File: src/rtl/key_event_framer.sv
// key_event_framer
//   Queues front-panel key press/release events and serialises each one to
//   uart_tx as a 3-byte ASCII frame: 'P'/'R', '0'..'7', EOL_CHAR.
//
// Ports
//   clk, reset       clock, asynchronous active-low reset
//   pos_tick         one-cycle press strobe
//   neg_tick         one-cycle release strobe (press wins if both are high)
//   kcode[2:0]       key code, valid with either tick
//   tx_done          uart_tx byte-complete pulse
//   din_rdy          one-cycle load strobe to uart_tx
//   din_byte[7:0]    byte to transmit, held from din_rdy until tx_done
//   busy             FSM not IDLE
//   fifo_count       events queued (the event being sent is not counted)
//   overflow         sticky; an event was dropped because the FIFO was full
module key_event_framer #(
  parameter int          DEPTH_LOG2 = 3,
  parameter logic [7:0]  EOL_CHAR   = 8'h0D
) (
  input  logic                  clk,
  input  logic                  reset,
  input  logic                  pos_tick,
  input  logic                  neg_tick,
  input  logic [2:0]            kcode,
  input  logic                  tx_done,
  output logic                  din_rdy,
  output logic [7:0]            din_byte,
  output logic                  busy,
  output logic [DEPTH_LOG2:0]   fifo_count,
  output logic                  overflow
);

  localparam int DEPTH = 1 << DEPTH_LOG2;
  localparam logic [DEPTH_LOG2:0] DEPTH_CNT = {1'b1, {DEPTH_LOG2{1'b0}}};

  typedef struct packed {
    logic       press;
    logic [2:0] code;
  } key_ev_t;

  typedef enum logic [2:0] {
    IDLE, SEND_TYPE, WAIT_TYPE, SEND_CODE, WAIT_CODE, SEND_EOL, WAIT_EOL
  } state_t;

  state_t                 state, state_nxt;
  key_ev_t                mem [DEPTH];
  key_ev_t                wr_ev, ev_q;
  logic [DEPTH_LOG2-1:0]  wr_ptr, rd_ptr;
  logic                   wr_req, wr_en, rd_en, full;
  logic [7:0]             type_byte, code_byte;

  // Press has priority, so a simultaneous press/release is one event.
  assign wr_req = pos_tick | neg_tick;
  assign wr_ev  = {pos_tick, kcode};
  assign full   = (fifo_count == DEPTH_CNT);
  // Only IDLE pops, so a read implies the FIFO is non-empty.
  assign rd_en  = (state == IDLE) && (fifo_count != '0);
  // When full, a write is still accepted if the head leaves the same cycle.
  assign wr_en  = wr_req && (!full || rd_en);

  always_ff @(posedge clk) begin
    if (wr_en) mem[wr_ptr] <= wr_ev;
  end

  always_ff @(posedge clk or negedge reset) begin
    if (!reset) begin
      wr_ptr     <= '0;
      rd_ptr     <= '0;
      fifo_count <= '0;
      overflow   <= 1'b0;
      ev_q       <= '0;
    end else begin
      if (wr_en) wr_ptr <= wr_ptr + 1'b1;
      if (rd_en) begin
        rd_ptr <= rd_ptr + 1'b1;
        ev_q   <= mem[rd_ptr];
      end
      case ({wr_en, rd_en})
        2'b10:   fifo_count <= fifo_count + 1'b1;
        2'b01:   fifo_count <= fifo_count - 1'b1;
        default: fifo_count <= fifo_count;
      endcase
      if (wr_req && !wr_en) overflow <= 1'b1;
    end
  end

  assign type_byte = ev_q.press ? 8'h50 : 8'h52;
  assign code_byte = 8'h30 + {5'b0, ev_q.code};

  always_ff @(posedge clk or negedge reset) begin
    if (!reset) state <= IDLE;
    else        state <= state_nxt;
  end

  always_comb begin
    state_nxt = state;
    din_rdy   = 1'b0;
    din_byte  = 8'h00;
    case (state)
      IDLE:      if (rd_en) state_nxt = SEND_TYPE;
      SEND_TYPE: begin din_rdy = 1'b1; din_byte = type_byte; state_nxt = WAIT_TYPE; end
      WAIT_TYPE: begin din_byte = type_byte; if (tx_done) state_nxt = SEND_CODE; end
      SEND_CODE: begin din_rdy = 1'b1; din_byte = code_byte; state_nxt = WAIT_CODE; end
      WAIT_CODE: begin din_byte = code_byte; if (tx_done) state_nxt = SEND_EOL; end
      SEND_EOL:  begin din_rdy = 1'b1; din_byte = EOL_CHAR;  state_nxt = WAIT_EOL; end
      WAIT_EOL:  begin din_byte = EOL_CHAR;  if (tx_done) state_nxt = IDLE; end
      default:   state_nxt = IDLE;
    endcase
  end

  assign busy = (state != IDLE);

endmodule
File: config.mk
export PLATFORM = asap7
export DESIGN_NAME = key_event_framer
export DESIGN_NICKNAME = d
export VERILOG_FILES = /design/src/rtl/key_event_framer.sv
export SDC_FILE = /design/constraint.sdc
export NUM_CORES = 1
export LEC_CHECK = 0
export CORE_ASPECT_RATIO = 0.9
export CORE_MARGIN = 1
export CORE_UTILIZATION = 63
export CORNER = WC
export DETAILED_ROUTE_END_ITERATION = 10
export DONT_BUFFER_PORTS = 1
export PLACE_DENSITY_LB_ADDON = 0.08
export SLEW_MARGIN = 20
export SYNTH_ARGS = -nofsm -noshare
export SYNTH_HDL_FRONTEND = slang
export SYNTH_SLANG_ARGS = --single-unit
File: constraint.sdc
# times in ps, capacitances in fF
create_clock -name clk -period 620 [get_ports clk]
set_input_delay 124 -clock clk [delete_from_list [all_inputs] [get_ports clk]]
set_output_delay 124 -clock clk [all_outputs]
set_load 2 [all_outputs]
==> results of run 1 <==
[registers in the layout, indices dropped and copies added, names as in the netlist]
signal	count
state	3
wr_ptr	3
overflow	1
fifo_count	4
ev_q	4
rd_ptr	3
mem	32
[layer usage]
layer,vias up,global-route usage
M2,1386,0.213
M5,0,0.0221
M7,-,0
M4,18,0.0243
M1,961,-
M6,0,0
M3,135,0.156
[cells by family (layout without fill, tap and decap cells)]
family                     after synthesis  count (layout)
buffers and inverters                   44              35
xor gates and xnor gates                 7               7
DFF                                     50              50
and+or+nand+nor                         88              88
adders and majority gates                1               1
AOI/OAI and AO/OA                       95              95
other                                    2              19
[power by group]
| part | total [mW] | switching [mW] | internal, mW |
|---|---|---|---|
| sequential | 0.186 | 0.0424 | 0.143 |
| combinational | 0.226 | 0.113 | 0.113 |
| clock | 0.0462 | 0.0241 | 0.0221 |
[synth_stat cells, types with 5 or more instances]
cell type    instances  share of area
BUFx3                9          0.020
INVx1               20          0.022
OR2x2                5          0.011
DFFHQNx1            32           0.24
NOR2x1              20          0.044
AND2x2               9          0.020
XNOR2x2              6          0.024
OR3x1                8          0.018
DFFASRHQNx1         18           0.17
OA21x2              14          0.036
OA211x2             12          0.036
OAI21x1              6          0.018
NAND2x1             36          0.080
AOI21x1             18          0.053
AO21x1              30          0.067
BUFx2                6          0.011
[path summary, 6_finish.rpt]
path / startpoint / endpoint / cells past startpoint
max in group asynchronous: reset / ev_q[1]$_DFFE_PN0P_ / 1
worst min-delay path: kcode[0] / mem[2][0]$_DFFE_PP_ / 1
min in group asynchronous: reset / wr_ptr[1]$_DFFE_PN0P_ / 1
worst min register to register: mem[5][0]$_DFFE_PP_ / mem[5][0]$_DFFE_PP_ / 2
worst max register to register: state[2]$_DFFE_PN0P_ / fifo_count[1]$_DFFE_PN0P_ / 8
worst max-delay path: state[2]$_DFFE_PN0P_ / din_byte[1] / 5
[worst max-delay path, stage by stage, from the launching register on]
cell	delay [ps]
DFFASRHQNx1	150
INVx1	57
OR3x1	48
OA21x2	47
INVx2	23
AO22x1	52
[what timing repair did]
item | 4_1_cts | 5_1_grt
setup buffers | 0 | 0
hold buffers | 1 | 0
endpoints found under the hold margin | 18 | 0
[final cells by class]
cell class	count	share of cell area
Clock buffer	7	0.0224
Clock inverter	1	0.00178
Inverter	24	0.0277
Multi-Input combinational cell	191	0.490
Sequential cell	50	0.394
Tap cell	54	0.0384
Tie cell	19	0.0203
Timing Repair Buffer	3	0.00534
==> results.cfg, run 1 <==
[status]
outcome = completed

[critical_path]
arrival_ps = 462
critical_path_class = reg -> out
cp_max_fo = 9
startpoint_type = register
critPathCaptureType = output port
r2r_setup_slack_ps = 93
cp_data_required_time_ps = 496

[timing]
slew_viol_final = 0
setup_ws_ps = 33.8
skew_ps = 10.4
setup_tns_ps = 0
max-slew-margin-rel = 0.339
fmax_mhz = 1710
setup_violations = 0
fin_crit_ps = 586
fin_crit_sh = 0.945
whs_ps = 30.9
hold_viol = 0
rsz0062_at_grt = no
tightest_slew_ps = 212

[clock_tree]
htreeDepth = 2
cts.repair.resized = 0
clk_latency_ps = 86
cts_made_buffers = 5
clk_pin_slew_ps = 72
clk_path_buf_depth = 2
cts.sinks = 50
cts_tree = done
cts-root-buf = BUFx2

[yosys]
synthXorXnorAreaFrac = 0.0289
synthArstFlopShare = 0.360
synth_area_sq_um = 39.4
synth_comb_area_leader = compound AO/OA/AOI/OAI gates
syn_inst = 287
ys.flop_type = DFFHQNx1
synthAdderAreaFrac = 0.00519
synth-compound-area-share = 0.272
ys_ff_latch = 50
synth_cell_types = 36
synth_seq_area_share = 0.411
yosys_warnings = 1
synth_area_per_cell_sq_um = 0.137
synthSimpleGateAreaFrac = 0.204

[route]
wl_m2_um = 275
wl_per_cell_um = 1.87
drc_errors = 0
route.m3.wl_um = 301
vias_per_cell = 7.16
drtPass1Iterations = 3
routed_wl_um = 652
ant_nets = 0
vias = 2500
initialDrtViolationCount = 108
m4_length_um = 59
highest_layer = M5

[final_layout]
final_util = 0.680
nNetsFinal = 303
multi_input_area_sq_um = 20.1
final-seq-area_sq_um = 16.2
final_common_cell = NAND2x1
syn_to_final_growth_pct = 4.15
final_area_sq_um = 41.0
instances_no_fill = 349
drive_gt1_frac = 0.244
diodes = 0
layout_common_cells = NAND2x1, DFFHQNx1, AO21x1, INVx1, NOR2x1
n_fill_cell = 321

[flow_run]
maxCapViolations = 0

[place]
dp_slack_ps = 105
portBuffers = 0
placed_cells = 340
dpl_cell_area_sq_um = 39.9
gp_congestion = 0.576
hpwl_um = 486

[grt]
first_global_vias = 2162
grt_pass1_wl_um = 1060
grt_start_max_net_pins = 19
grt-ovfl-total = 0
grt_usage = 0.0852

[die]
start_util = 0.653
core_area_sq_um = 60.2
fp-row-count = 27
die_h_um = 9.50
die_area_sq_um = 98.1
die_w_um = 10.3
ioPinCount = 23

[pwr]
finalPower_uw = 458
p_per_area_nw_per_um2 = 11200
p_leak_nw = 380
irDropWorstVdd_mv = 2.29

[min_path]
min_path_type = in -> reg
Note: power is estimated with default switching activity, not from simulation.
==> inputs of run 2 (changes only) <==
- CORE_UTILIZATION: 63 -> 50
- MAX_ROUTING_LAYER: unset -> M5
==> run 2 against run 1 <==
Against the previous run:
- sequential power about the same
- combinational power about the same
- clock-buffer cell count unchanged
- sequential share of layout area up 0.23 points
- first-iteration DRC count down 90%
- clock skew down 1.6 ps
- die area up 21%
- hold slack better by 1.6 ps
- non-clock buffer count unchanged
- largest cell class unchanged
==> results.cfg, run 2 (synthesized netlist as in run 1, its figures left out) <==
[clock_tree]
clk_latency_ps = 85
cts_tree = done
postCtsSetupRepairBufs = 0
clk_path_buf_depth = 2
cts.repair.resized = 0
cts_made_buffers = 5
cts-root-buf = BUFx2
htreeDepth = 2
clk_pin_slew_ps = 69
cts.sinks = 50

[pwr]
p_leak_nw = 370
seq_power_share = 0.413
switching_power_uw = 176
irDropWorstVdd_mv = 2.94
p_per_area_nw_per_um2 = 10900
combPwrFrac = 0.514
p_int_uw = 266
switching_share = 0.399
p_clk_frac = 0.073

[timing]
max-slew-margin-rel = 0.329
skew_ps = 8.78
hold_viol = 0
slew_viol_final = 0
whs_ps = 32.4
fin_crit_ps = 581
setup_tns_ps = 0
fmax_mhz = 1720
rsz0062_at_grt = no
tightest_slew_ps = 215
setup_violations = 0
fin_crit_sh = 0.937

[grt]
first_global_vias = 2196
grt_pass1_wl_um = 1080
grt_usage = 0.0929
grt-ovfl-total = 0
grt_start_max_net_pins = 23

[critical_path]
cp_max_fo = 9
slowest_delay_ps = 149
cpMaxStageDelayCell = DFFASRHQNx1
crit_chain = INVx1 > OR3x1 > OA21x2 > INVx2 > AO22x1
critical_path_class = reg -> out
r2r_setup_slack_ps = 93
path_delay_family = flip-flops
critPathBufInv = 2
r2r.worst_path.cells = 8
startpoint_type = register
critPathCaptureType = output port
cp_data_required_time_ps = 496
reg2reg_from = state[2]$_DFFE_PN0P_
arrival_ps = 457
worst_r2r_endpoint = fifo_count[1]$_DFFE_PN0P_

[route]
routed_wl_um = 667
vias_per_cell = 6.87
drc_errors = 0
wl_per_cell_um = 1.88
drtPass1Iterations = 3
vias = 2439
ant_nets = 0
initialDrtViolationCount = 11

[die]
start_util = 0.523
die_area_sq_um = 118
fp-row-count = 30
ioPinCount = 23
die_h_um = 10.4
die_w_um = 11.4
core_area_sq_um = 75.2

[place]
gp_congestion = 0.585
hpwl_um = 490
placed_cells = 346
portBuffers = 0

[final_layout]
drive_gt1_frac = 0.244
regMostFlops = mem
instances_no_fill = 355
reg.largest.list = mem: 32 flops, ev_q: 4 flops, fifo_count: 4 flops
diodes = 0
largest_reg_flops = 32
nNetsFinal = 303
layout_common_cells = NAND2x1, DFFHQNx1, AO21x1, INVx1, NOR2x1
syn_to_final_growth_pct = 3.56
final_common_cell = NAND2x1

[min_path]
min_delay_worst_endpoint = mem[7][0]$_DFFE_PP_
hp-start = kcode[0]
min_path_type = in -> reg
hold_path_depth = 1

[flow_run]
maxCapViolations = 0

[status]
outcome = completed
run 2: cell type report:
cell class                 count  area [sq um]
tie                           19         0.831
multi-input combinational    191          20.1
clock buffer                   7         0.510
sequential                    50          16.2
tap                           60          1.75
inverter                      24          1.14
fill                         425          34.5
timing repair buffer           3         0.219
clock inverter                 1        0.0729
run 2: metal layers:
layer	global-route usage	vias to the layer above	wire, um
M4	0.0209	17	54
M1	-	961	-
M3	0.131	100	310
M2	0.182	1361	289
M5	0.0173	0	13
M7	-	-	0
M6	-	0	0
run 2: per-stage QoR:
stage / util / cell area [sq um] / setup WS (ps) / power (mW)
after floorplan: - / 40.1 / 147 / 0.403
after global placement: 0.533 / 40.1 / 120 / 0.411
after detailed placement: 0.533 / 40.1 / 105 / 0.413
after CTS: 0.542 / 40.8 / 34.7 / 0.444
after global routing: 0.542 / 40.8 / 15.0 / 0.461
final: 0.542 / 40.8 / 39.2 / 0.442
run 2: repair_timing:
item                                    4_1_cts  5_1_grt
hold endpoints to repair                     18        0
endpoints found under the setup margin        0        0
hold buffers                                  1        0
run 2: how the worst max path moves through the flow:
stage | cells after the start | end | from
after floorplan | 8 | fifo_count[1]$_DFFE_PN0P_ | pos_tick
after global placement | 8 | fifo_count[1]$_DFFE_PN0P_ | state[2]$_DFFE_PN0P_
after detailed placement | 8 | fifo_count[1]$_DFFE_PN0P_ | state[2]$_DFFE_PN0P_
after CTS | 5 | din_byte[1] | state[2]$_DFFE_PN0P_
after global routing | 5 | din_byte[1] | state[2]$_DFFE_PN0P_
final | 5 | din_byte[1] | state[2]$_DFFE_PN0P_
run 2: power groups by stage:
| stage | Clock, mW | Sequential (mW) | Combinational [mW] |
|---|---|---|---|
| floorplan | 0 | 0.176 | 0.228 |
| global placement | 0 | 0.186 | 0.226 |
| detailed placement | 0 | 0.186 | 0.226 |
| CTS | 0.0333 | 0.183 | 0.228 |
| global route | 0.0349 | 0.186 | 0.240 |
| finish | 0.0324 | 0.183 | 0.227 |
run 2: worst reg2reg max path, stage by stage, from the launching register on:
cell and delay [ps]:
DFFASRHQNx1 145, AND3x4 64, INVx4 20, OR3x1 55, INVx2 23, FAx1 98, NAND2x1 42, NOR2x1 25
AOI211x1 23
==> inputs of run 3 (changes only) <==
- CORE_UTILIZATION: 50 -> 63
==> run 3 against run 2 <==
Against the previous run:
- combinational power about the same
- critical path depth unchanged
- fmax decreased by 0.86%
- sequential cell count unchanged
- sequential share of layout area increased by 0.13 points
- wire length decreased by 3.3%
- largest cell class unchanged
==> results.cfg, run 3 (synthesized netlist as in run 1, its figures left out) <==
[route]
wl_m2_um = 263
highest_layer = M5
vias = 2465
vias_per_cell = 7.06
routed_wl_um = 645
m4_length_um = 68
drc_errors = 0
drtPass1Iterations = 2
route.m3.wl_um = 298
initialDrtViolationCount = 106
wl_per_cell_um = 1.85
ant_nets = 0

[clock_tree]
clk_pin_slew_ps = 76
cts_made_buffers = 5
cts.repair.resized = 0
cts_tree = done
clk_path_buf_depth = 2
cts.sinks = 50
htreeDepth = 2
cts-root-buf = BUFx2
clk_latency_ps = 88

[flow_run]
maxCapViolations = 0

[die]
ioPinCount = 23
core_area_sq_um = 60.2
start_util = 0.653
die_area_sq_um = 98.1
die_w_um = 10.3
die_h_um = 9.50
fp-row-count = 27

[pwr]
p_per_area_nw_per_um2 = 10900
finalPower_uw = 445
irDropWorstVdd_mv = 2.09
p_leak_nw = 371

[critical_path]
cpMaxStageDelayCell = DFFASRHQNx1
startpoint_type = register
cp_data_required_time_ps = 496
critPathBufInv = 2
slowest_delay_ps = 150
crit_chain = INVx1 > OR3x1 > OA21x2 > INVx2 > AO22x1
arrival_ps = 462
crit_start = state[2]$_DFFE_PN0P_
critPathCaptureType = output port
critical_path_class = reg -> out
path_delay_family = flip-flops
reg2reg_from = state[2]$_DFFE_PN0P_
cp_max_fo = 9

[place]
portBuffers = 0
dpl_cell_area_sq_um = 39.9
gp_congestion = 0.596
dp_slack_ps = 107
hpwl_um = 485

[timing]
tightest_slew_ps = 213
setup_tns_ps = 0
hold_viol = 0
fin_crit_sh = 0.945
max-slew-margin-rel = 0.333
whs_ps = 29.2
slew_viol_final = 0
fin_crit_ps = 586
setup_violations = 0
setup_ws_ps = 34.2
fmax_mhz = 1710
rsz0062_at_grt = no
skew_ps = 11.9

[final_layout]
diodes = 0
layout_common_cells = NAND2x1, DFFHQNx1, AO21x1, INVx1, NOR2x1
syn_to_final_growth_pct = 3.22
largest_reg_flops = 32
nNetsFinal = 303
n_fill_cell = 315
regMostFlops = mem
drive_gt1_frac = 0.244
final_common_cell = NAND2x1
reg.largest.list = mem: 32 flops, ev_q: 4 flops, fifo_count: 4 flops
final_area_sq_um = 40.6

[min_path]
hp-start = kcode[0]
min_path_type = in -> reg

[grt]
grt_start_max_net_pins = 19
grt_usage = 0.110
first_global_vias = 2176
grt-ovfl-total = 0
grt_pass1_wl_um = 1050

[status]
outcome = completed
-- run 3: cell count changes in the layout (fill, tap and decap cells not counted), sizes merged --
cell	before	now
BUF	10	8
INV	25	27
-- run 3: layout make-up --
cell class              instances  area, sq um  area share
well taps                      54         1.57      0.0388
flip-flops and latches         50         16.2       0.398
multi-input cells             191         20.1       0.494
clock buffers                   5        0.365     0.00897
repair buffers                  3        0.219     0.00538
inverters                      24         1.14      0.0280
tie cells                      19        0.831      0.0205
clock inverters                 3        0.262     0.00646
-- run 3: layer usage --
layer	up-vias	global-route usage
M5	0	0.0208
M4	20	0.0239
M7	-	-
M1	961	-
M2	1338	0.212
M6	0	-
M3	146	0.157
-- run 3: worst paths after layout --
path | endpoint | slack [ps] | cells past startpoint
worst max-delay path | din_byte[1] | 34 | 5
worst min-delay path | mem[4][0]$_DFFE_PP_ | 29 | 1
max in group asynchronous | ev_q[1]$_DFFE_PN0P_ | 538 | 1
worst max register to register | fifo_count[1]$_DFFE_PN0P_ | 96 | 8
worst min register to register | mem[5][3]$_DFFE_PP_ | 99 | 2
min in group asynchronous | fifo_count[2]$_DFFE_PN0P_ | 36 | 1
-- run 3: timing repair --
action                                 CTS  global route
setup buffers                            0             0
hold buffers                             1             0
endpoints found under the hold margin   18             0
-- run 3: per-stage QoR --
step           utilization  instances
2_1_floorplan            -        304
3_3_place_gp         0.663        340
3_5_place_dp         0.663        340
4_1_cts              0.674        349
5_1_grt              0.674        349
6_report             0.674        349
-- run 3: worst reg2reg max path: stages (launching register included) --
cell	delay, ps
DFFASRHQNx1	146
AND3x4	65
INVx4	19
OR3x1	54
INVx2	22
FAx1	98
NAND2x1	43
NOR2x1	25
AOI211x1	24
-- run 3: power by group --
part | internal, mW | switching [mW]
registers | 0.143 | 0.0422
logic | 0.113 | 0.112
clock network | 0.00881 | 0.0249
total | 0.265 | 0.179
